This run uses the IHP SG13G2 PDK with a modified .lib file. The gates' delay, capacitance and power values were changed, so the results differ from those of the original IHP SG13G2. The other PDK files (.lef, .gds, wire RC) are unchanged.

--- src/rtl/jtag_master.sv ---
`timescale 1ns/1ps
`default_nettype none
// -----------------------------------------------------------------------------
// jtag_master: turns reset / shift-IR / shift-DR / idle-clock commands into
//              TAP pin sequences (TCK, TMS, TDI, TRST) and captures TDO.
// Revision: 1.0
// -----------------------------------------------------------------------------
module jtag_master #(
    parameter int CLK_DIV = 2,
    parameter int IR_LEN  = 4,
    parameter int DR_MAX  = 32
) (
    input  logic              clk,
    input  logic              rst_n,
    input  logic              cmd_valid,
    output logic              cmd_ready,
    input  logic [1:0]        cmd_op,
    input  logic [5:0]        cmd_len,
    input  logic [DR_MAX-1:0] cmd_data,
    output logic              rsp_valid,
    input  logic              rsp_ready,
    output logic [DR_MAX-1:0] rsp_data,
    output logic              busy,
    output logic              TCK,
    output logic              TMS,
    output logic              TDI,
    output logic              TRST,
    input  logic              TDO
);

    localparam int DW = (CLK_DIV > 1) ? $clog2(CLK_DIV) : 1;
    localparam int IW = $clog2(DR_MAX);
    localparam logic [DW-1:0] DIV_LAST = DW'(CLK_DIV - 1);

    localparam logic [1:0] OP_RESET = 2'd0;
    localparam logic [1:0] OP_IR    = 2'd1;
    localparam logic [1:0] OP_DR    = 2'd2;
    localparam logic [1:0] OP_IDLE  = 2'd3;

    typedef enum logic [2:0] {
        ST_INIT  = 3'd0,
        ST_IDLE  = 3'd1,
        ST_HDR   = 3'd2,
        ST_SHIFT = 3'd3,
        ST_TRL   = 3'd4,
        ST_RESP  = 3'd5
    } state_t;

    state_t            state;
    logic [5:0]        cnt;
    logic [DW-1:0]     div;
    logic [1:0]        op;
    logic [5:0]        nbits;
    logic [DR_MAX-1:0] data;

    state_t     nx_state;
    logic [5:0] nx_cnt;
    logic       nx_tms, nx_trst, nx_tdi;

    state_t     st_state;
    logic [5:0] st_nbits;
    logic       st_tms, st_trst;

    function automatic logic [5:0] hdr_len(input logic [1:0] o);
        case (o)
            OP_RESET: return 6'd6;
            OP_IR:    return 6'd4;
            OP_DR:    return 6'd3;
            default:  return 6'd0;
        endcase
    endfunction

    function automatic logic hdr_tms(input logic [1:0] o, input logic [5:0] c);
        case (o)
            OP_RESET: return c < 6'd5;
            OP_IR:    return c < 6'd2;
            OP_DR:    return c == 6'd0;
            default:  return 1'b0;
        endcase
    endfunction

    // Position and pin values of the TCK period that follows the current one.
    always_comb begin
        nx_state = state;
        nx_cnt   = cnt + 6'd1;
        case (state)
            ST_INIT:  if (cnt == 6'd5) nx_state = ST_IDLE;
            ST_HDR:   if (cnt == hdr_len(op) - 6'd1) begin
                          nx_cnt   = 6'd0;
                          nx_state = (op == OP_RESET) ? ST_RESP : ST_SHIFT;
                      end
            ST_SHIFT: if (cnt == nbits - 6'd1) begin
                          nx_cnt   = 6'd0;
                          nx_state = (op == OP_IDLE) ? ST_RESP : ST_TRL;
                      end
            ST_TRL:   if (cnt == 6'd1) begin
                          nx_cnt   = 6'd0;
                          nx_state = ST_RESP;
                      end
            default:  ;
        endcase

        nx_tms  = 1'b0;
        nx_trst = 1'b1;
        nx_tdi  = 1'b0;
        case (nx_state)
            ST_INIT: begin
                nx_tms  = nx_cnt < 6'd5;
                nx_trst = !(nx_cnt < 6'd5);
            end
            ST_HDR: begin
                nx_tms  = hdr_tms(op, nx_cnt);
                nx_trst = !(op == OP_RESET && nx_cnt < 6'd5);
            end
            ST_SHIFT: if (op != OP_IDLE) begin
                nx_tms = (nx_cnt == nbits - 6'd1);
                nx_tdi = data[nx_cnt[IW-1:0]];
            end
            ST_TRL:  nx_tms = (nx_cnt == 6'd0);
            default: ;
        endcase
    end

    // First period of a freshly accepted command.
    always_comb begin
        case (cmd_op)
            OP_IR:   st_nbits = 6'(IR_LEN);
            OP_DR:   st_nbits = (cmd_len == 6'd0) ? 6'd1 :
                                (cmd_len > 6'(DR_MAX)) ? 6'(DR_MAX) : cmd_len;
            OP_IDLE: st_nbits = cmd_len;
            default: st_nbits = 6'd0;
        endcase
        st_state = ST_HDR;
        st_tms   = hdr_tms(cmd_op, 6'd0);
        st_trst  = (cmd_op != OP_RESET);
        if (cmd_op == OP_IDLE) begin
            st_state = (cmd_len == 6'd0) ? ST_RESP : ST_SHIFT;
            st_tms   = 1'b0;
            st_trst  = 1'b1;
        end
    end

    always_ff @(posedge clk or negedge rst_n) begin
        if (!rst_n) begin
            state     <= ST_INIT;
            cnt       <= 6'd0;
            div       <= '0;
            op        <= OP_RESET;
            nbits     <= 6'd0;
            data      <= '0;
            TCK       <= 1'b0;
            TMS       <= 1'b1;
            TDI       <= 1'b0;
            TRST      <= 1'b0;
            cmd_ready <= 1'b0;
            busy      <= 1'b1;
            rsp_valid <= 1'b0;
            rsp_data  <= '0;
        end else begin
            case (state)
                ST_IDLE: if (cmd_valid) begin
                    op        <= cmd_op;
                    data      <= cmd_data;
                    nbits     <= st_nbits;
                    rsp_data  <= '0;
                    cmd_ready <= 1'b0;
                    busy      <= 1'b1;
                    state     <= st_state;
                    cnt       <= 6'd0;
                    div       <= '0;
                    TMS       <= st_tms;
                    TRST      <= st_trst;
                    TDI       <= 1'b0;
                    if (st_state == ST_RESP) rsp_valid <= 1'b1;
                end
                ST_RESP: if (rsp_ready) begin
                    rsp_valid <= 1'b0;
                    cmd_ready <= 1'b1;
                    busy      <= 1'b0;
                    state     <= ST_IDLE;
                end
                default: begin
                    if (div != DIV_LAST) begin
                        div <= div + DW'(1);
                    end else begin
                        div <= '0;
                        if (!TCK) begin
                            TCK <= 1'b1;
                            if (state == ST_SHIFT && op != OP_IDLE)
                                rsp_data[cnt[IW-1:0]] <= TDO;
                        end else begin
                            // Period boundary: TCK falls and the next bits launch together.
                            TCK   <= 1'b0;
                            state <= nx_state;
                            cnt   <= nx_cnt;
                            TMS   <= nx_tms;
                            TRST  <= nx_trst;
                            TDI   <= nx_tdi;
                            if (nx_state == ST_IDLE) begin
                                cmd_ready <= 1'b1;
                                busy      <= 1'b0;
                            end
                            if (nx_state == ST_RESP) rsp_valid <= 1'b1;
                        end
                    end
                end
            endcase
        end
    end

endmodule
`default_nettype wire

--- config.mk ---
export PLATFORM = ihp-sg13g2
export DESIGN_NAME = jtag_master
export DESIGN_NICKNAME = d
export VERILOG_FILES = /design/src/rtl/jtag_master.sv
export SDC_FILE = /design/constraint.sdc
export NUM_CORES = 1
export LEC_CHECK = 0
export BUFFER_PORTS_ARGS = -buffer_cell sg13g2_buf_4
export CORE_MARGIN = 25
export CORE_UTILIZATION = 36
export CTS_CLUSTER_SIZE = 7
export DETAILED_ROUTE_END_ITERATION = 10
export GPL_TIMING_DRIVEN = 0
export LIB_FILES = /design/modified/sg13g2_stdcell_typ_1p20V_25C.lib
export PLACE_DENSITY = 0.62
export SYNTH_ARGS = -nofsm -noshare
export SYNTH_HDL_FRONTEND = slang
export SYNTH_SLANG_ARGS = --single-unit
export TNS_END_PERCENT = 1
--- constraint.sdc ---
create_clock -name clk -period 2.35 [get_ports clk]
set_clock_uncertainty 0.2 [all_clocks]
set_input_delay 0.3525 -clock clk [delete_from_list [all_inputs] [get_ports clk]]
set_output_delay 0.3525 -clock clk [all_outputs]
set_load 0.1 [all_outputs]
--- ihp-sg13g2_excerpts/config.mk ---
# Some lines of ihp-sg13g2/config.mk
# A value set with ?= is a default, which the design's own settings replace.
export DONT_USE_CELLS += \
sg13g2_lgcp_1 \
sg13g2_sighold \
sg13g2_slgcp_1 \
sg13g2_dfrbp_2
export CORE_MARGIN ?= 17.5
export PLACE_DENSITY ?= 0.65
export MIN_ROUTING_LAYER    ?= Metal2
export MAX_ROUTING_LAYER    ?= Metal5
--- ihp-sg13g2_excerpts/tech.lef ---
# Some lines of ihp-sg13g2/lef/sg13g2_tech.lef
LAYER Metal1
  TYPE ROUTING ;
  DIRECTION HORIZONTAL ;
  PITCH 0.42 ;
  WIDTH 0.16 ;
END Metal1
LAYER Metal2
  TYPE ROUTING ;
  DIRECTION VERTICAL ;
  PITCH 0.48 ;
  WIDTH 0.20 ;
END Metal2
LAYER Metal3
  TYPE ROUTING ;
  DIRECTION HORIZONTAL ;
  PITCH 0.42 ;
  WIDTH 0.20 ;
END Metal3
LAYER Metal4
  TYPE ROUTING ;
  DIRECTION VERTICAL ;
  PITCH 0.48 ;
  WIDTH 0.20 ;
END Metal4
LAYER Metal5
  TYPE ROUTING ;
  DIRECTION HORIZONTAL ;
  PITCH 0.42 ;
  WIDTH 0.20 ;
END Metal5
# Some lines of ihp-sg13g2/lef/sg13g2_stdcell.lef
SITE CoreSite
  CLASS CORE ;
  SIZE 0.48 BY 3.78 ;
END CoreSite
--- ihp-sg13g2_excerpts/setRC.tcl ---
# Some lines of ihp-sg13g2/setRC.tcl
# kohm/um and pF/um, for estimates until the routed wires are extracted.
set_layer_rc -layer Metal2 -resistance 2.53519E-03 -capacitance 1.69121E-04
set_layer_rc -layer Metal3 -resistance 1.54329E-03 -capacitance 1.82832E-04
set_layer_rc -layer Metal4 -resistance 6.31424E-04 -capacitance 1.66454E-04
set_layer_rc -layer Metal5 -resistance 6.84051E-04 -capacitance 8.57431E-05
set_wire_rc -signal -resistance 2.07259E-03 -capacitance 1.73072E-04
set_wire_rc -clock -resistance 2.48603E-03 -capacitance 1.44812E-04
--- ihp-sg13g2_excerpts/modified/cells.lib ---
/* Modified .lib (not the original IHP SG13G2 values) */
/* Excerpt of the modified library that the flow read. Cells: for some kinds of gate, the type with
   the most total area after synthesis (run 1). Some cells of the worst setup path after layout (run
   1) are included. Some of that path's arcs have their delay table, with only the index points near
   the path's slews and loads. Where several tables fit an arc's edges, the slowest sets its delay;
   tables that set no delay on this path are left out. The other tables are samples, cut to their
   first index points. Other cells, attributes and tables are omitted. */
/* /design/modified/sg13g2_stdcell_typ_1p20V_25C.lib (modified) */
library (sg13g2_stdcell_typ_1p20V_25C) {
  delay_model : table_lookup;
  capacitive_load_unit (1,pf);
  leakage_power_unit : "1pW";
  time_unit : "1ns";
  voltage_unit : "1V";
  input_threshold_pct_fall : 50;
  input_threshold_pct_rise : 50;
  nom_voltage : 1.2;
  output_threshold_pct_fall : 50;
  output_threshold_pct_rise : 50;
  slew_lower_threshold_pct_fall : 20;
  slew_lower_threshold_pct_rise : 20;
  slew_upper_threshold_pct_fall : 80;
  slew_upper_threshold_pct_rise : 80;
  power_lut_template (POWER_7x7ds1) {
    variable_1 : input_transition_time;
    variable_2 : total_output_net_capacitance;
  }
  lu_table_template (TIMING_DELAY_7x7ds1) {
    variable_1 : input_net_transition;
    variable_2 : total_output_net_capacitance;
  }
  power_lut_template (passive_POWER_7x1ds1) {
    variable_1 : input_transition_time;
  }
  cell (sg13g2_a21oi_1) {
    area : 9.072;
    cell_leakage_power : 80.1339;
    pin (Y) {
      direction : "output";
      function : "!((A1*A2)+B1)";
    }
    pin (A1) {
      direction : "input";
      capacitance : 0.00421949;
      rise_capacitance : 0.00418029;
      fall_capacitance : 0.00425869;
    }
    pin (A2) {
      direction : "input";
      capacitance : 0.00426929;
      rise_capacitance : 0.00433415;
      fall_capacitance : 0.00420442;
    }
    pin (B1) {
      direction : "input";
      capacitance : 0.00402961;
      rise_capacitance : 0.00412832;
      fall_capacitance : 0.00393091;
    }
  }
  cell (sg13g2_a221oi_1) {
    area : 14.5152;
    pin (Y) {
      direction : "output";
      function : "!((A1*A2)+(B1*B2)+C1)";
      timing () {
        related_pin : "C1";
        timing_sense : negative_unate;
        timing_type : combinational;
        when : "(!A1 * !A2 * B1 * !B2)";
        cell_rise (TIMING_DELAY_7x7ds1) {
          index_1 ("0.0186, 0.0966, 0.174");
          index_2 ("0.001, 0.0234");
          values ( \
            "0.0377179, 0.141289", \
            "0.0553247, 0.161312", \
            "0.067761, 0.181193" \
          );
        }
      }
    }
    pin (A1) {
      direction : "input";
      capacitance : 0.00415317;
      rise_capacitance : 0.00411775;
      fall_capacitance : 0.00418859;
    }
    pin (A2) {
      direction : "input";
      capacitance : 0.00420346;
      rise_capacitance : 0.00427106;
      fall_capacitance : 0.00413587;
    }
    pin (B1) {
      direction : "input";
      capacitance : 0.00409434;
      rise_capacitance : 0.00408269;
      fall_capacitance : 0.00410599;
    }
    pin (B2) {
      direction : "input";
      capacitance : 0.00422883;
      rise_capacitance : 0.00431935;
      fall_capacitance : 0.00413832;
    }
    pin (C1) {
      direction : "input";
      capacitance : 0.00399826;
      rise_capacitance : 0.00410672;
      fall_capacitance : 0.0038898;
    }
  }
  cell (sg13g2_and2_1) {
    area : 9.072;
    cell_leakage_power : 93.5748;
    pin (X) {
      direction : "output";
      function : "(A*B)";
      timing () {
        related_pin : "B";
        timing_sense : positive_unate;
        timing_type : combinational;
        cell_fall (TIMING_DELAY_7x7ds1) {
          index_1 ("0.0186, 0.0966");
          index_2 ("0.001, 0.0234");
          values ( \
            "0.0602159, 0.115606", \
            "0.0954186, 0.151917" \
          );
        }
      }
    }
    pin (A) {
      direction : "input";
      capacitance : 0.00302565;
      rise_capacitance : 0.0030278;
      fall_capacitance : 0.00302348;
    }
    pin (B) {
      direction : "input";
      capacitance : 0.00301798;
      rise_capacitance : 0.0030815;
      fall_capacitance : 0.00295446;
    }
  }
  cell (sg13g2_buf_1) {
    area : 7.2576;
    cell_leakage_power : 58.468;
    pin (X) {
      direction : "output";
      function : "A";
    }
    pin (A) {
      direction : "input";
      capacitance : 0.00330455;
      rise_capacitance : 0.00334739;
      fall_capacitance : 0.00326171;
    }
  }
  cell (sg13g2_buf_4) {
    area : 14.5152;
    pin (X) {
      direction : "output";
      function : "A";
      timing () {
        related_pin : "A";
        timing_sense : positive_unate;
        timing_type : combinational;
        cell_fall (TIMING_DELAY_7x7ds1) {
          index_1 ("0.0186, 0.0966");
          index_2 ("0.001, 0.0936");
          values ( \
            "0.0387157, 0.0785205", \
            "0.061904, 0.102334" \
          );
        }
      }
    }
    pin (A) {
      direction : "input";
      capacitance : 0.00540514;
      rise_capacitance : 0.00563443;
      fall_capacitance : 0.00517586;
    }
  }
  cell (sg13g2_dfrbpq_1) {
    area : 48.9888;
    cell_leakage_power : 229.732;
    pin (Q) {
      direction : "output";
      function : "IQ";
      timing () {
        related_pin : "CLK";
        timing_sense : non_unate;
        timing_type : rising_edge;
        cell_fall (TIMING_DELAY_7x7ds1) {
          index_1 ("0.0186, 0.0966");
          index_2 ("0.0234, 0.039");
          values ( \
            "0.225847, 0.263229", \
            "0.266601, 0.304131" \
          );
        }
      }
    }
    pin (CLK) {
      direction : "input";
      capacitance : 0.00412682;
      rise_capacitance : 0.00442433;
      fall_capacitance : 0.00377973;
      internal_power () {
        rise_power (passive_POWER_7x1ds1) {
          index_1 ("0.0186, 0.0966");
          values ( \
            "0.0114887, 0.0110869" \
          );
        }
      }
    }
    pin (D) {
      direction : "input";
      capacitance : 0.00211523;
      rise_capacitance : 0.0021002;
      fall_capacitance : 0.00213028;
    }
    pin (RESET_B) {
      direction : "input";
      capacitance : 0.00757912;
      rise_capacitance : 0.00759392;
      fall_capacitance : 0.00756679;
    }
    ff (IQ,IQN) {
      clear : "RESET_B'";
      clocked_on : "CLK";
      next_state : "D";
    }
  }
  cell (sg13g2_inv_1) {
    area : 5.4432;
    cell_leakage_power : 28.9815;
    pin (Y) {
      direction : "output";
      function : "!(A)";
      timing () {
        related_pin : "A";
        timing_sense : negative_unate;
        timing_type : combinational;
        cell_rise (TIMING_DELAY_7x7ds1) {
          index_1 ("0.0186, 0.0966, 0.174");
          index_2 ("0.001, 0.0234");
          values ( \
            "0.0154235, 0.0636727", \
            "0.0298751, 0.0955342", \
            "0.0370945, 0.120773" \
          );
        }
      }
    }
    pin (A) {
      direction : "input";
      capacitance : 0.00332624;
      rise_capacitance : 0.00338627;
      fall_capacitance : 0.00326622;
    }
  }
  cell (sg13g2_mux2_1) {
    area : 18.144;
    cell_leakage_power : 157.657;
    pin (X) {
      direction : "output";
      function : "(!S*A0)+(S*A1)";
      timing () {
        related_pin : "A0";
        timing_sense : positive_unate;
        timing_type : combinational;
        cell_rise (TIMING_DELAY_7x7ds1) {
          index_1 ("0.0186, 0.0966");
          index_2 ("0.001, 0.0234, 0.039");
          values ( \
            "0.0777625, 0.147273, 0.190965", \
            "0.112718, 0.182556, 0.226343" \
          );
        }
      }
      internal_power () {
        related_pin : "S";
        rise_power (POWER_7x7ds1) {
          index_1 ("0.0186, 0.0966, 0.174");
          index_2 ("0.001, 0.0234, 0.039");
          values ( \
            "0.00816909, 0.00851163, 0.00853638", \
            "0.00808689, 0.00841206, 0.00846462", \
            "0.00805881, 0.00832026, 0.0083757" \
          );
        }
      }
    }
    pin (A0) {
      direction : "input";
      capacitance : 0.00342008;
      rise_capacitance : 0.0034723;
      fall_capacitance : 0.00336784;
    }
    pin (A1) {
      direction : "input";
      capacitance : 0.00354807;
      rise_capacitance : 0.00360009;
      fall_capacitance : 0.00349605;
    }
    pin (S) {
      direction : "input";
      capacitance : 0.00621188;
      rise_capacitance : 0.00626881;
      fall_capacitance : 0.00615496;
    }
  }
  cell (sg13g2_nand2_1) {
    area : 7.2576;
    cell_leakage_power : 34.9356;
    pin (Y) {
      direction : "output";
      function : "!(A*B)";
    }
    pin (A) {
      direction : "input";
      capacitance : 0.00372285;
      rise_capacitance : 0.00377666;
      fall_capacitance : 0.00366904;
    }
    pin (B) {
      direction : "input";
      capacitance : 0.00384177;
      rise_capacitance : 0.00399388;
      fall_capacitance : 0.00368966;
    }
  }
  cell (sg13g2_nand2b_1) {
    area : 9.072;
    pin (Y) {
      direction : "output";
      function : "!(!A_N*B)";
      timing () {
        related_pin : "B";
        timing_sense : negative_unate;
        timing_type : combinational;
        cell_fall (TIMING_DELAY_7x7ds1) {
          index_1 ("0.174, 0.3294, 0.6408");
          index_2 ("0.001, 0.0234");
          values ( \
            "0.0429928, 0.113334", \
            "0.0535843, 0.142369", \
            "0.0677587, 0.187677" \
          );
        }
      }
    }
    pin (A_N) {
      direction : "input";
      capacitance : 0.00289241;
      rise_capacitance : 0.00293101;
      fall_capacitance : 0.00285382;
    }
    pin (B) {
      direction : "input";
      capacitance : 0.00390273;
      rise_capacitance : 0.00405539;
      fall_capacitance : 0.00375008;
    }
  }
  cell (sg13g2_nor2_1) {
    area : 7.2576;
    cell_leakage_power : 41.4618;
    pin (Y) {
      direction : "output";
      function : "!(A+B)";
    }
    pin (A) {
      direction : "input";
      capacitance : 0.00334475;
      rise_capacitance : 0.0033134;
      fall_capacitance : 0.0033761;
    }
    pin (B) {
      direction : "input";
      capacitance : 0.00321097;
      rise_capacitance : 0.00329205;
      fall_capacitance : 0.00312987;
    }
  }
  cell (sg13g2_nor4_2) {
    area : 21.7728;
    pin (Y) {
      direction : "output";
      function : "!(A+B+C+D)";
      timing () {
        related_pin : "A";
        timing_sense : negative_unate;
        timing_type : combinational;
        cell_fall (TIMING_DELAY_7x7ds1) {
          index_1 ("0.0186, 0.0966");
          index_2 ("0.001, 0.0468, 0.078");
          values ( \
            "0.0262531, 0.079973, 0.113936", \
            "0.0583199, 0.125377, 0.160988" \
          );
        }
      }
    }
    pin (A) {
      direction : "input";
      capacitance : 0.00633477;
      rise_capacitance : 0.00626159;
      fall_capacitance : 0.00640794;
    }
    pin (B) {
      direction : "input";
      capacitance : 0.00628888;
      rise_capacitance : 0.00626979;
      fall_capacitance : 0.00630795;
    }
    pin (C) {
      direction : "input";
      capacitance : 0.00623927;
      rise_capacitance : 0.00627017;
      fall_capacitance : 0.00620837;
    }
    pin (D) {
      direction : "input";
      capacitance : 0.00608737;
      rise_capacitance : 0.00629055;
      fall_capacitance : 0.00588419;
    }
  }
  cell (sg13g2_o21ai_1) {
    area : 9.072;
    cell_leakage_power : 82.316;
    pin (Y) {
      direction : "output";
      function : "!((A1+A2)*B1)";
      timing () {
        related_pin : "A1";
        timing_sense : negative_unate;
        timing_type : combinational;
        cell_rise (TIMING_DELAY_7x7ds1) {
          index_1 ("0.0186, 0.0966, 0.174");
          index_2 ("0.001, 0.0234");
          values ( \
            "0.0668415, 0.223627", \
            "0.0953483, 0.256032", \
            "0.113884, 0.283765" \
          );
        }
      }
      internal_power () {
        related_pin : "B1";
        rise_power (POWER_7x7ds1) {
          index_1 ("0.0186, 0.0966");
          index_2 ("0.001, 0.0234");
          values ( \
            "0.00207137, 0.00269951", \
            "0.00188378, 0.00241082" \
          );
        }
      }
    }
    pin (A1) {
      direction : "input";
      capacitance : 0.00455159;
      rise_capacitance : 0.00467664;
      fall_capacitance : 0.00442654;
    }
    pin (A2) {
      direction : "input";
      capacitance : 0.00450981;
      rise_capacitance : 0.00476218;
      fall_capacitance : 0.00425744;
    }
    pin (B1) {
      direction : "input";
      capacitance : 0.004333;
      rise_capacitance : 0.00445449;
      fall_capacitance : 0.00421151;
    }
  }
  cell (sg13g2_or3_1) {
    area : 12.7008;
    cell_leakage_power : 103.635;
    pin (X) {
      direction : "output";
      function : "(A+B+C)";
      timing () {
        related_pin : "B";
        timing_sense : positive_unate;
        timing_type : combinational;
        cell_fall (TIMING_DELAY_7x7ds1) {
          index_1 ("0.0966, 0.174");
          index_2 ("0.001, 0.0234");
          values ( \
            "0.10939, 0.162069", \
            "0.124018, 0.177804" \
          );
        }
      }
    }
    pin (A) {
      direction : "input";
      capacitance : 0.00262017;
      rise_capacitance : 0.00263086;
      fall_capacitance : 0.0026095;
    }
    pin (B) {
      direction : "input";
      capacitance : 0.00255291;
      rise_capacitance : 0.00259002;
      fall_capacitance : 0.00251579;
    }
    pin (C) {
      direction : "input";
      capacitance : 0.00242711;
      rise_capacitance : 0.00252438;
      fall_capacitance : 0.00232985;
    }
  }
  cell (sg13g2_xnor2_1) {
    area : 14.5152;
    cell_leakage_power : 85.6975;
    pin (Y) {
      direction : "output";
      function : "!(A^B)";
      timing () {
        related_pin : "A";
        timing_sense : non_unate;
        timing_type : combinational;
        cell_rise (TIMING_DELAY_7x7ds1) {
          index_1 ("0.0186, 0.0966, 0.174");
          index_2 ("0.001, 0.0234, 0.039");
          values ( \
            "0.0527642, 0.180823, 0.268057", \
            "0.0794797, 0.212026, 0.299613", \
            "0.0960758, 0.238976, 0.32732" \
          );
        }
      }
    }
    pin (A) {
      direction : "input";
      capacitance : 0.00775807;
      rise_capacitance : 0.00780387;
      fall_capacitance : 0.00771227;
    }
    pin (B) {
      direction : "input";
      capacitance : 0.00702187;
      rise_capacitance : 0.00705126;
      fall_capacitance : 0.00699247;
    }
  }
}
Results with the modified .lib:
# [Cells and area after synthesis (run 1), for the excerpt's cell types]
[synth_cells_by_type] cell_type="dfrbpq_1" n=89 total_area_um2=4360.0
[synth_cells_by_type] cell_type="o21ai_1" n=102 total_area_um2=925.3
[synth_cells_by_type] cell_type="mux2_1" n=31 total_area_um2=562.5
[synth_cells_by_type] cell_type="a21oi_1" n=48 total_area_um2=435.5
[synth_cells_by_type] cell_type="nand2_1" n=47 total_area_um2=341.1
[synth_cells_by_type] cell_type="xnor2_1" n=18 total_area_um2=261.3
[synth_cells_by_type] cell_type="buf_1" n=34 total_area_um2=246.8
[synth_cells_by_type] cell_type="a221oi_1" n=15 total_area_um2=217.7
[synth_cells_by_type] cell_type="nor2_1" n=28 total_area_um2=203.2
[synth_cells_by_type] cell_type="and2_1" n=19 total_area_um2=172.4
[synth_cells_by_type] cell_type="inv_1" n=25 total_area_um2=136.1
[synth_cells_by_type] cell_type="nand2b_1" n=14 total_area_um2=127.0
[synth_cells_by_type] cell_type="or3_1" n=5 total_area_um2=63.5
[synth_cells_by_type] cell_type="nor4_2" n=2 total_area_um2=43.5
[synth_cells_by_type] cell_type="buf_4" n=1 total_area_um2=14.5
[synth_cells_by_type] cell_type="other types (14)" n=107 total_area_um2=1148.4
[synth_cells_by_type] cell_type="total" n=585 total_area_um2=9258.7

# [Slew, load and delay along the final worst setup path (run 1)]
# With extracted wires. A load is pins plus wire; the timer also models wire resistance, so a delay can differ from the table's value at that load.
[layout_path_start] kind="reg-to-reg" launch_clock_arrival_ns=0.2128
[layout_arcs] cell_type="dfrbpq_1" arc="CLK to Q" edge_in_out="rise to fall" wire_delay_in_ns=0.0000 input_slew_ns=0.0183 load_pF=0.0385 cell_delay_ns=0.2617
[layout_arcs] cell_type="nor4_2" arc="B to Y" edge_in_out="fall to rise" wire_delay_in_ns=0.0002 input_slew_ns=0.1327 load_pF=0.0321 cell_delay_ns=0.3120
[layout_arcs] cell_type="and3_1" arc="B to X" edge_in_out="rise to rise" wire_delay_in_ns=0.0004 input_slew_ns=0.3046 load_pF=0.0079 cell_delay_ns=0.2018
[layout_arcs] cell_type="nor4_2" arc="A to Y" edge_in_out="rise to fall" wire_delay_in_ns=0.0001 input_slew_ns=0.0536 load_pF=0.0047 cell_delay_ns=0.0455
[layout_arcs] cell_type="buf_2" arc="A to X" edge_in_out="fall to fall" wire_delay_in_ns=0.0000 input_slew_ns=0.0378 load_pF=0.0238 cell_delay_ns=0.0621
[layout_arcs] cell_type="and4_1" arc="D to X" edge_in_out="fall to fall" wire_delay_in_ns=0.0008 input_slew_ns=0.0302 load_pF=0.0086 cell_delay_ns=0.0996
[layout_arcs] cell_type="buf_4" arc="A to X" edge_in_out="fall to fall" wire_delay_in_ns=0.0001 input_slew_ns=0.0396 load_pF=0.0203 cell_delay_ns=0.0532
[layout_arcs] cell_type="buf_2" arc="A to X" edge_in_out="fall to fall" wire_delay_in_ns=0.0001 input_slew_ns=0.0186 load_pF=0.0230 cell_delay_ns=0.0559
[layout_arcs] cell_type="buf_1" arc="A to X" edge_in_out="fall to fall" wire_delay_in_ns=0.0001 input_slew_ns=0.0292 load_pF=0.0513 cell_delay_ns=0.1080
[layout_arcs] cell_type="or3_1" arc="B to X" edge_in_out="fall to fall" wire_delay_in_ns=0.0003 input_slew_ns=0.1010 load_pF=0.0104 cell_delay_ns=0.1324
[layout_arcs] cell_type="nor4_1" arc="D to Y" edge_in_out="fall to rise" wire_delay_in_ns=0.0001 input_slew_ns=0.0387 load_pF=0.0210 cell_delay_ns=0.3021
[layout_arcs] cell_type="nand2b_1" arc="B to Y" edge_in_out="rise to fall" wire_delay_in_ns=0.0006 input_slew_ns=0.3755 load_pF=0.0056 cell_delay_ns=0.0750
[layout_arcs] cell_type="and2_1" arc="B to X" edge_in_out="fall to fall" wire_delay_in_ns=0.0001 input_slew_ns=0.0488 load_pF=0.0065 cell_delay_ns=0.0876
[layout_arcs] cell_type="a221oi_1" arc="C1 to Y" edge_in_out="fall to rise" wire_delay_in_ns=0.0001 input_slew_ns=0.0303 load_pF=0.0031 cell_delay_ns=0.0502
[layout_capture] arrival_time_ns=2.0628 t_required_ns=2.2242 slack_ns=0.1614

Results with the modified .lib:
==> summary.txt, run 1 <==
Detailed routing
  • Metal2 Wirelength: 11900 µm
  • Routed WL: 23600 µm
  • Vias per std cell: 6.58
  • Metal4 WL: 1070 µm
  • Routed wl Metal3: 10700 µm
  • Initial DRC count: 344
  • Initial DRT Pass Iterations: 6
  • Vias: 4911
  • DR DRC count: 0
  • Post-detailed-route wirelength per cell: 31.6 µm
  • Post-route ant nets: 0

STA
  • Final period util: 93.1%
  • Worst slew margin: 84.6%
  • Final hold vios: 0
  • Final setup TNS: 0 ns
  • Fmax: 457 MHz
  • RSZ-0062 raised after global routing: false
  • Final slew viol count: 0
  • Setup-failing EPs final: 0
  • Final min period: 2.19 ns
  • Worst Tran Pin Value: 0.385 ns
  • Max-fanout violation count: 1

Power and ir drop
  • Peak supply drop: 14.8 mV
  • Pwr per Cell Area: 611 mW/mm²
  • Leakage: 522 nW

Floorplan
  • Top Ports: 84
  • Floorplan row count: 42
  • Die H: 210 µm
  • Die width: 210 µm
  • Full die area: 0.0443 mm²
  • CORE AREA: 0.0254 mm²
  • Initial Util: 36.5%
  • N_taps: 0

Worst hold path
  • Hold endpoint: data[10]
  • Hold wc startpoint: cmd_data[10]
  • Worst min path class: input port to flop
  • Hold path depth: 3

Setup path
  • FF-to-FF Start: nbits[0]
  • CP max FO: 8
  • Startpoint class of the critical path: flop
  • Flop2flop setup slack: 0.16 ns
  • Critical path data required time: 2.22 ns
  • Critical path buffer and inverter count: 4
  • RR Endpoint: TDI
  • Slowest Stage Delay on Critical Path: 0.31 ns
  • Reg2Reg Depth: 13
  • Setup crit end kind: flop
  • Critical path, cell by cell: nor4_2, and3_1, nor4_2, buf_2, and4_1, buf_4, buf_2, buf_1, or3_1, nor4_1, nand2b_1, and2_1, a221oi_1
  • Crit Path Category: flop to flop
  • Critical path's slowest cell: nor4_2
  • Critical Path AT: 2.06 ns
  • Crit path max-delay family: simple AND/OR/NAND/NOR gates

Yosys
  • Most frequent cell after synthesis: o21ai_1
  • Synth Register Bits: 89
  • Yosys top cell area share: 47.1%
  • Net Count, Synth: 630
  • Mapped cell area: 0.00926 mm²
  • Avg Inst Size Synth: 15.8 µm²
  • Area leader, netlist: dfrbpq_1
  • Cell variety after synth: 29
  • Seq/Total Area, Yosys: 47.1%
  • Synth warn: 1
  • Top post-synthesis cells by area: dfrbpq_1 47%, o21ai_1 10%, mux2_1 6.1%, a21oi_1 4.7%, nand2_1 3.7%
  • Cells after Synth: 585
  • Most frequent cells after synthesis: 102 x o21ai_1, 89 x dfrbpq_1, 48 x a21oi_1, 47 x nand2_1, 34 x buf_1
  • Primary FF master, synth: dfrbpq_1

Cells and area
  • Final Net Count: 786
  • Antenna cell count: 0
  • Non-Filler Instances: 746
  • Fin area: 0.0117 mm²
  • Share of cells above drive strength 1: 16.2%
  • Area Growth Syn to Fin: 26.1%

Placement
  • Detailed placement HPWL: 19000 µm
  • Dpl cell area: 0.0108 mm²
  • Port Buf Inserts: 83
  • Final GP Congestion: 0.547
  • Placed cells: 719

Run
  • Max cap viols: 0

CTS
  • Total number of H-tree levels: 4
  • CTS sink cnt: 89
  • Total CTS buffers: 17
  • Cts hold-fix bufs: 0
  • Clk root buf: buf_8
  • Worst-case clock buffer depth: 2
  • CTS tree: built
  • Clock slew at reported path FFs: 0.02 ns
  • Clk Latency, worst-skew pair: 0.21 ns

Run status
  • Status: complete, but fails checks
  • Failing checks: max-fanout violations

Global route
  • Gr ovfl total: 0
  • Initial antenna violation count: 0
  • Pin count of the biggest net entering global routing: 17
  • Vias in the first global route: 4972
  • First-pass GRT wire length: 35700 µm
  • Total track usage: 7.15%
## layout make-up
type / count / area (µm²)
Fill cell: 1526 / 13700
Multi-Input combinational cell: 430 / 4440
Sequential cell: 89 / 4360
Timing Repair Buffer: 137 / 1600
Clock buffer: 24 / 813
Buffer: 41 / 330
Inverter: 25 / 136
## worst max-delay path by stage
stage               startpoint  end  cells after the start
floorplan             nbits[0]  TDI                     10
global placement      nbits[0]  TMS                     11
detailed placement    nbits[0]  TMS                     12
CTS                   nbits[0]  TMS                     12
global route          nbits[0]  TMS                     13
finish                nbits[0]  TDI                     13
## sequential cells by signal (all words and copies together) (netlist names)
name,count
div,1
cmd_ready,1
op,2
cnt,6
busy,1
state,3
TCK,1
nbits,6
TDI,1
TMS,1
rsp_data,32
data,32
rsp_valid,1
TRST,1
## cells in the final DEF (no fill, tap or decap), types with 7 or more instances in the layout
cell type	synthesis	final
nand3_1	16	16
a221oi_1	15	15
a21o_1	16	16
buf_4	1	84
o21ai_1	102	102
buf_2	5	13
buf_1	34	87
nor2b_1	16	16
dfrbpq_1	89	89
nand4_1	7	7
and2_1	19	19
nand2_1	47	47
mux2_1	31	31
nor2_1	28	28
nor4_1	14	14
xnor2_1	18	18
inv_1	25	25
nor3_1	15	14
a21oi_1	48	48
nand2b_1	14	14
buf_16	0	16
## per-stage QoR
stage	hold WS, ns	util (%)	worst slack (ns)	power, mW
finish	0.0744	46.0	0.161	7.13
global placement	0.0851	41.2	0.178	5.00
floorplan	0.0734	-	0.458	4.44
global route	0.0463	46.0	0.0333	7.43
CTS	0.0358	45.9	0.0123	7.13
detailed placement	0.0864	42.7	0.0314	5.16
## layer usage
metal / up-vias / global-route usage, % / part of all wire [%]
Metal1: 2469 / - / -
Metal2: 2266 / 17.8 / 50
Metal3: 174 / 11.4 / 45
Metal4: 2 / 0.128 / 4.5
Metal5: - / 0 / 0.017
## kinds of logic (layout without fill, tap and decap cells)
| family | after synthesis | after routing | synth area share [%] |
|---|---|---|---|
| DFF | 89 | 89 | 47.1 |
| xor gates and xnor gates | 18 | 18 | 2.82 |
| muxes | 31 | 31 | 6.07 |
| AOI/OAI and AO/OA | 185 | 185 | 19.7 |
| buffers and inverters | 66 | 227 | 5.04 |
| and+or+nand+nor | 196 | 196 | 19.3 |
## tightest hold or removal path, stage by stage
cell     delay [ns]
buf_4          0.04
nand2_1        0.02
o21ai_1        0.04
## report_power, final
group	total [mW]	internal (mW)	switching [mW]
Combinational	2.45	0.868	1.58
Sequential	2.74	2.58	0.158
Clock	1.95	1.31	0.640
## timing repair
item                                    CTS  global route
setup buffers                             0             3
gates resized for setup                   0             1
endpoints found under the setup margin    0             6
(Power assumes the default switching activity.)
==> inputs of run 2 (changes only) <==
Settings changed: CTS_BUF_LIST set to sg13g2_buf_8 sg13g2_buf_16.
Results with the modified .lib:
==> run 2 against run 1 <==
The flow still finishes with violations (max-fanout violations); via count is 0.10% higher; sequential share of layout area is 0.081 points higher; power is 0.84% lower; first-iteration DRC count is 10% higher; highest routed layer unchanged; flip-flop and latch count stayed put; register-to-register slack hardly changed; cell area is 0.22% lower; cell count stayed put; non-clock buffer count stayed put; sequential power hardly changed.
==> summary.txt, run 2 (same netlist as run 1, synthesis figures left out) <==
Run status
  • Status: complete, but fails checks
  • Failing checks: max-fanout violations

Setup path
  • Slowest Stage Delay on Critical Path: 0.31 ns (about the same)
  • Reg2Reg Depth: 13 (unchanged)
  • Critical path's slowest cell: nor4_2
  • Flop2flop setup slack: 0.16 ns (about the same)
  • CP max FO: 8 (unchanged)
  • Setup crit end kind: flop
  • Crit Path Category: flop to flop
  • RR Endpoint: TMS
  • Crit path max-delay family: simple AND/OR/NAND/NOR gates
  • FF-to-FF Start: nbits[0]
  • Critical path buffer and inverter count: 4 (unchanged)
  • Critical path, cell by cell: nor4_2, and3_1, nor4_2, buf_2, and4_1, buf_4, buf_2, buf_1, nor3_1, a21o_1, a221oi_1, o21ai_1, a22oi_1
  • Critical path data required time: 2.23 ns (about the same)
  • Critical Path AT: 2.08 ns (+0.02 ns)
  • Startpoint class of the critical path: flop

STA
  • RSZ-0062 raised after global routing: false
  • Final hold vios: 0 (unchanged)
  • Final slew viol count: 0 (unchanged)
  • Max-fanout violation count: 1 (unchanged)
  • Fmax: 457 MHz (about the same)
  • Final min period: 2.19 ns (+0.00195 ns)
  • Worst Tran Pin Value: 0.403 ns (+0.0180 ns)
  • Setup-failing EPs final: 0 (unchanged)
  • Final worst slack: 0.159 ns (-0.00195 ns)
  • Worst slew margin: 83.9% (-0.72 points)
  • Final period util: 93.2% (about the same)
  • Final setup TNS: 0 ns (unchanged)

Floorplan
  • Floorplan row count: 42 (unchanged)
  • N_taps: 0 (unchanged)
  • Top Ports: 84 (unchanged)
  • Full die area: 0.0443 mm² (unchanged)
  • Die H: 210 µm (unchanged)
  • Die width: 210 µm (unchanged)
  • Initial Util: 36.5% (unchanged)
  • CORE AREA: 0.0254 mm² (unchanged)

Global route
  • Total track usage: 7.17% (+0.022 points)
  • Initial antenna violation count: 0 (unchanged)
  • Pin count of the biggest net entering global routing: 17 (unchanged)
  • Gr ovfl total: 0 (unchanged)
  • Vias in the first global route: 4973 (+0.020%)
  • First-pass GRT wire length: 35800 µm (+0.26%)

Power and ir drop
  • Clock power frac: 26.7% (-0.6 points)
  • Net Sw Frac: 33.6% (+0.29 points)
  • Flop pwr share: 38.7% (+0.3 points)
  • Peak supply drop: 14.9 mV (+0.47%)
  • Power Total: 7.07 mW (-0.84%)
  • Pwr per Cell Area: 607 mW/mm² (-0.63%)
  • Switching Power: 2.38 mW (about the same)
  • Leakage: 522 nW (about the same)
  • Combinational Power Share: 34.6% (+0.3 points)
  • Internal power: 4.70 mW (-1.3%)

Detailed routing
  • Post-detailed-route wirelength per cell: 31.8 µm (+0.48%)
  • Vias per std cell: 6.59 (+0.10%)
  • Initial DRT Pass Iterations: 5 (-1)
  • DR DRC count: 0 (unchanged)
  • Post-route ant nets: 0 (unchanged)
  • Initial DRC count: 380 (+10%)
  • Vias: 4916 (+0.10%)
  • Routed WL: 23700 µm (+0.48%)

Cells and area
  • Biggest regs: data x32, rsp_data x32
  • Non-Filler Instances: 746 (unchanged)
  • Share of cells above drive strength 1: 15.3% (-0.94 points)
  • Most frequent cells in the layout: 102 x o21ai_1, 89 x dfrbpq_1, 87 x buf_1
  • Area Growth Syn to Fin: 25.8%
  • Antenna cell count: 0 (unchanged)
  • Fill count: 1532 (+0.39%)
  • Final Net Count: 786 (unchanged)
  • Most common cell after layout, fill and taps aside: o21ai_1

CTS
  • Worst-case clock buffer depth: 2 (unchanged)
  • Cts hold-fix bufs: 0 (unchanged)
  • CTS tree: built
  • Clock slew at reported path FFs: 0.02 ns (about the same)
  • Total CTS buffers: 17 (unchanged)
  • Clk Latency, worst-skew pair: 0.21 ns (about the same)
  • Clk root buf: buf_8
  • Total number of H-tree levels: 4 (unchanged)
  • CTS sink cnt: 89 (unchanged)

Run
  • Max cap viols: 0 (unchanged)

Worst hold path
  • Hold endpoint: data[10]
  • Hold wc startpoint: cmd_data[10]
  • Worst min path class: input port to flop
  • Hold path depth: 3 (unchanged)

Placement
  • Port Buf Inserts: 83 (unchanged)
  • Placed cells: 719 (unchanged)
  • Dpl ws: 0.0314 ns (unchanged)
  • Final GP Congestion: 0.547 (unchanged)
  • Detailed placement HPWL: 19000 µm (unchanged)
## run 2: changes by cell type in the layout (fill, tap and decap cells not counted), sizes merged
cell	change
buf	-7
inv	+7
## run 2: worst max-delay path by stage
| stage | start | to | cells after the start |
|---|---|---|---|
| global route | nbits[0] | TMS | 13 |
| CTS | nbits[0] | TMS | 12 |
| global placement | nbits[0] | TMS | 11 |
| finish | nbits[0] | TMS | 13 |
| detailed placement | nbits[0] | TMS | 12 |
| floorplan | nbits[0] | TDI | 10 |
## run 2: area by class of cell
cell class,instances,area [µm²],share of cell area (%)
plain buffers,41,330,2.83
flip-flops and latches,89,4360,37.4
inverters,25,136,1.17
clock buffers,17,749,6.43
clock inverters,7,38.1,0.327
repair buffers,137,1600,13.7
multi-input cells,430,4440,38.1
## run 2: through the flow
| step | cell area, µm² | hold slack (ns) | utilization (%) |
|---|---|---|---|
| 3_5_place_dp | 10800 | 0.0864 | 42.7 |
| 2_1_floorplan | 9260 | 0.0734 | - |
| 3_3_place_gp | 10500 | 0.0851 | 41.2 |
| 5_1_grt | 11700 | 0.0465 | 45.9 |
| 6_report | 11700 | 0.0734 | 45.9 |
| 4_1_cts | 11600 | 0.0358 | 45.8 |
## run 2: power groups by stage
stage	clock network (mW)	logic [mW]	registers, mW
6_report	1.89	2.45	2.74
3_3_place_gp	0	2.25	2.75
5_1_grt	1.96	2.64	2.77
3_5_place_dp	0	2.41	2.75
4_1_cts	1.91	2.42	2.74
2_1_floorplan	0	1.61	2.83
## run 2: timing repair
action	in CTS	in global routing
setup buffers	0	3
resized for setup	0	1
setup endpoints to repair	0	7
## run 2: worst min-delay path, cell delays in order
cell	delay, ns
buf_4	0.04
nand2_1	0.02
o21ai_1	0.04
## run 2: routing by layer
metal	vias to the layer above	part of all wire (%)	wire length (µm)	GRT usage (%)
Metal1	2469	-	-	-
Metal2	2249	50	11800	17.8
Metal3	192	45	10600	11.4
Metal4	6	5.1	1210	0.128
Metal5	-	0.11	27	0
==> inputs of run 3 (changes only) <==
Settings changed: PLACE_DENSITY 0.62 to 0.6.
Results with the modified .lib:
==> run 3 against run 2 <==
The flow still finishes with violations (max-fanout violations); combinational power barely moved; via count is 1.7% higher; cell count is the same; sequential power barely moved; non-clock buffer count unchanged; critical endpoint unchanged; count of clock-buffer cells in the layout unchanged; cell area unchanged; hold slack improved by 0.0044 ns; power increased by 0.28%; clock power is essentially flat.
==> summary.txt, run 3 (same netlist as run 1, synthesis figures left out) <==
Power and ir drop
  • Peak supply drop: 17.5 mV (+18%)
  • Clock power frac: 26.7% (about the same)
  • Switching Power: 2.40 mW (+0.91%)
  • Combinational Power Share: 34.7% (about the same)
  • Pwr per Cell Area: 609 mW/mm² (+0.28%)
  • Internal power: 4.69 mW (about the same)
  • Flop pwr share: 38.6% (about the same)
  • Leakage: 526 nW (+0.82%)
  • Net Sw Frac: 33.8% (+0.21 points)

Cells and area
  • Fill count: 1504 (-1.8%)
  • Non-Filler Instances: 746 (unchanged)
  • Final Net Count: 786 (unchanged)
  • Fin area: 0.0117 mm² (unchanged)
  • Register Area: 0.00436 mm² (unchanged)
  • Antenna cell count: 0 (unchanged)
  • Multi-input logic area: 0.00444 mm² (unchanged)
  • Most common cell after layout, fill and taps aside: o21ai_1
  • Most frequent cells in the layout: 102 x o21ai_1, 89 x dfrbpq_1, 87 x buf_1
  • Share of cells above drive strength 1: 15.3% (unchanged)
  • Area Growth Syn to Fin: 25.8% (unchanged)
  • Biggest regs: data x32, rsp_data x32

Floorplan
  • Die H: 210 µm (unchanged)
  • Floorplan row count: 42 (unchanged)
  • CORE AREA: 0.0254 mm² (unchanged)
  • Initial Util: 36.5% (unchanged)
  • N_taps: 0 (unchanged)
  • Full die area: 0.0443 mm² (unchanged)
  • Top Ports: 84 (unchanged)
  • Die width: 210 µm (unchanged)

Detailed routing
  • Initial DRC count: 314 (-17%)
  • Routed WL: 23800 µm (+0.23%)
  • Routed wl Metal3: 10700 µm (+0.45%)
  • Vias per std cell: 6.70 (+1.7%)
  • Metal2 Wirelength: 11700 µm (-0.94%)
  • Vias: 5001 (+1.7%)
  • Post-detailed-route wirelength per cell: 31.9 µm (+0.23%)
  • DR DRC count: 0 (unchanged)
  • Initial DRT Pass Iterations: 4 (-1)
  • Metal4 WL: 1320 µm (+9.2%)
  • Post-route ant nets: 0 (unchanged)

Setup path
  • Critical path data required time: 2.23 ns (about the same)
  • Crit Path Category: flop to flop
  • Slowest Stage Delay on Critical Path: 0.31 ns (about the same)
  • Critical path's slowest cell: nor4_2
  • Setup crit end kind: flop
  • Critical path, cell by cell: nor3_2, xnor2_1, nor4_2, and4_1, buf_4, buf_2, buf_1, nor3_1, a21o_1, a221oi_1, o21ai_1, a22oi_1
  • Critical Path AT: 2.10 ns (+0.02 ns)
  • Startpoint class of the critical path: flop
  • CP max FO: 8 (unchanged)

STA
  • Final slew viol count: 0 (unchanged)
  • Fmax: 450 MHz (-1.5%)
  • Worst Tran Pin Value: 0.397 ns (-0.00620 ns)
  • Setup-failing EPs final: 0 (unchanged)
  • Max-fanout violation count: 1 (unchanged)
  • RSZ-0062 raised after global routing: false
  • Final min period: 2.22 ns (+0.0332 ns)
  • Final period util: 94.6% (+1.4 points)
  • Final setup TNS: 0 ns (unchanged)
  • Worst slew margin: 84.2% (+0.25 points)
  • Final hold vios: 0 (unchanged)

Run status
  • Status: complete, but fails checks
  • Failing checks: max-fanout violations

Placement
  • Placed cells: 719 (unchanged)
  • Detailed placement HPWL: 19100 µm (+0.59%)
  • Dpl cell area: 0.0108 mm² (unchanged)
  • Final GP Congestion: 0.553 (+1.1%)
  • Port Buf Inserts: 83 (unchanged)

CTS
  • Clk root buf: buf_8
  • Cts hold-fix bufs: 0 (unchanged)
  • CTS tree: built
  • Total number of H-tree levels: 4 (unchanged)
  • CTS sink cnt: 89 (unchanged)
  • Worst-case clock buffer depth: 2 (unchanged)
  • Clk Latency, worst-skew pair: 0.21 ns (about the same)
  • Total CTS buffers: 17 (unchanged)
  • Clock slew at reported path FFs: 0.02 ns (about the same)

Global route
  • Initial antenna violation count: 0 (unchanged)
  • Pin count of the biggest net entering global routing: 17 (unchanged)
  • Vias in the first global route: 4965 (-0.16%)
  • Gr ovfl total: 0 (unchanged)
  • Total track usage: 7.18% (about the same)
  • First-pass GRT wire length: 35900 µm (about the same)

Run
  • Max cap viols: 0 (unchanged)

Worst hold path
  • Worst min path class: input port to flop
==> run 3: cell counts in the layout (fill, tap and decap cells not counted) <==
No cell type changed its count.
==> run 3: through the flow <==
stage	hold WS [ns]	setup WS [ns]	total power, mW	util, %
floorplan	0.0734	0.458	4.44	-
global placement	0.0854	0.172	5.01	41.2
detailed placement	0.0843	0.0602	5.16	42.7
CTS	0.0646	0.0370	7.07	45.8
global route	0.0565	0.0119	7.40	45.9
finish	0.0779	0.126	7.09	45.9
==> run 3: critical path: cells and delay by family (launching register included) <==
kind	cells	cell delay (ns)
and+or+nand+nor	4	0.88
AOI/OAI and AO/OA	4	0.35
DFF	1	0.27
buffers and inverters	3	0.25
xor gates and xnor gates	1	0.15
==> run 3: final cells by class <==
type,instances,share of cell area [%]
clock inverter,7,0.327
inverter,25,1.17
multi-input combinational,430,38.1
timing repair buffer,137,13.7
sequential,89,37.4
clock buffer,17,6.43
buffer,41,2.83
==> run 3: worst paths after layout <==
| path | start | end | slack (ns) | depth (start not counted) |
|---|---|---|---|---|
| worst min-delay path | cmd_data[10] | data[10] | 0.08 | 3 |
| min in group asynchronous | rst_n | rsp_data[2] | 0.24 | 2 |
| worst max register to register | nbits[0] | TMS | 0.13 | 12 |
| worst min register to register | busy | busy | 0.09 | 1 |
| max in group asynchronous | rst_n | data[24] | 1.07 | 5 |
| worst max-delay path | nbits[0] | TMS | 0.13 | 12 |
==> run 3: repair_timing <==
action                                  CTS  global route
hold endpoints to repair                  0             0
resized for setup                         0             1
setup buffers                             0             3
endpoints found under the setup margin    0             4
==> run 3: per-layer routing <==
layer / up-vias / global-route usage, % / share of wire (%)
Metal3: 187 / 11.6 / 45
Metal4: 5 / 0.314 / 5.6
Metal2: 2337 / 17.4 / 49
Metal1: 2472 / - / -
Metal5: - / 0 / 0.13
==> run 3: power by group through the flow <==
stage | registers, mW | logic, mW | clock network [mW]
after floorplan | 2.83 | 1.61 | 0
after global placement | 2.75 | 2.26 | 0
after detailed placement | 2.75 | 2.41 | 0
after CTS | 2.74 | 2.42 | 1.91
after global routing | 2.76 | 2.66 | 1.98
final | 2.74 | 2.46 | 1.89
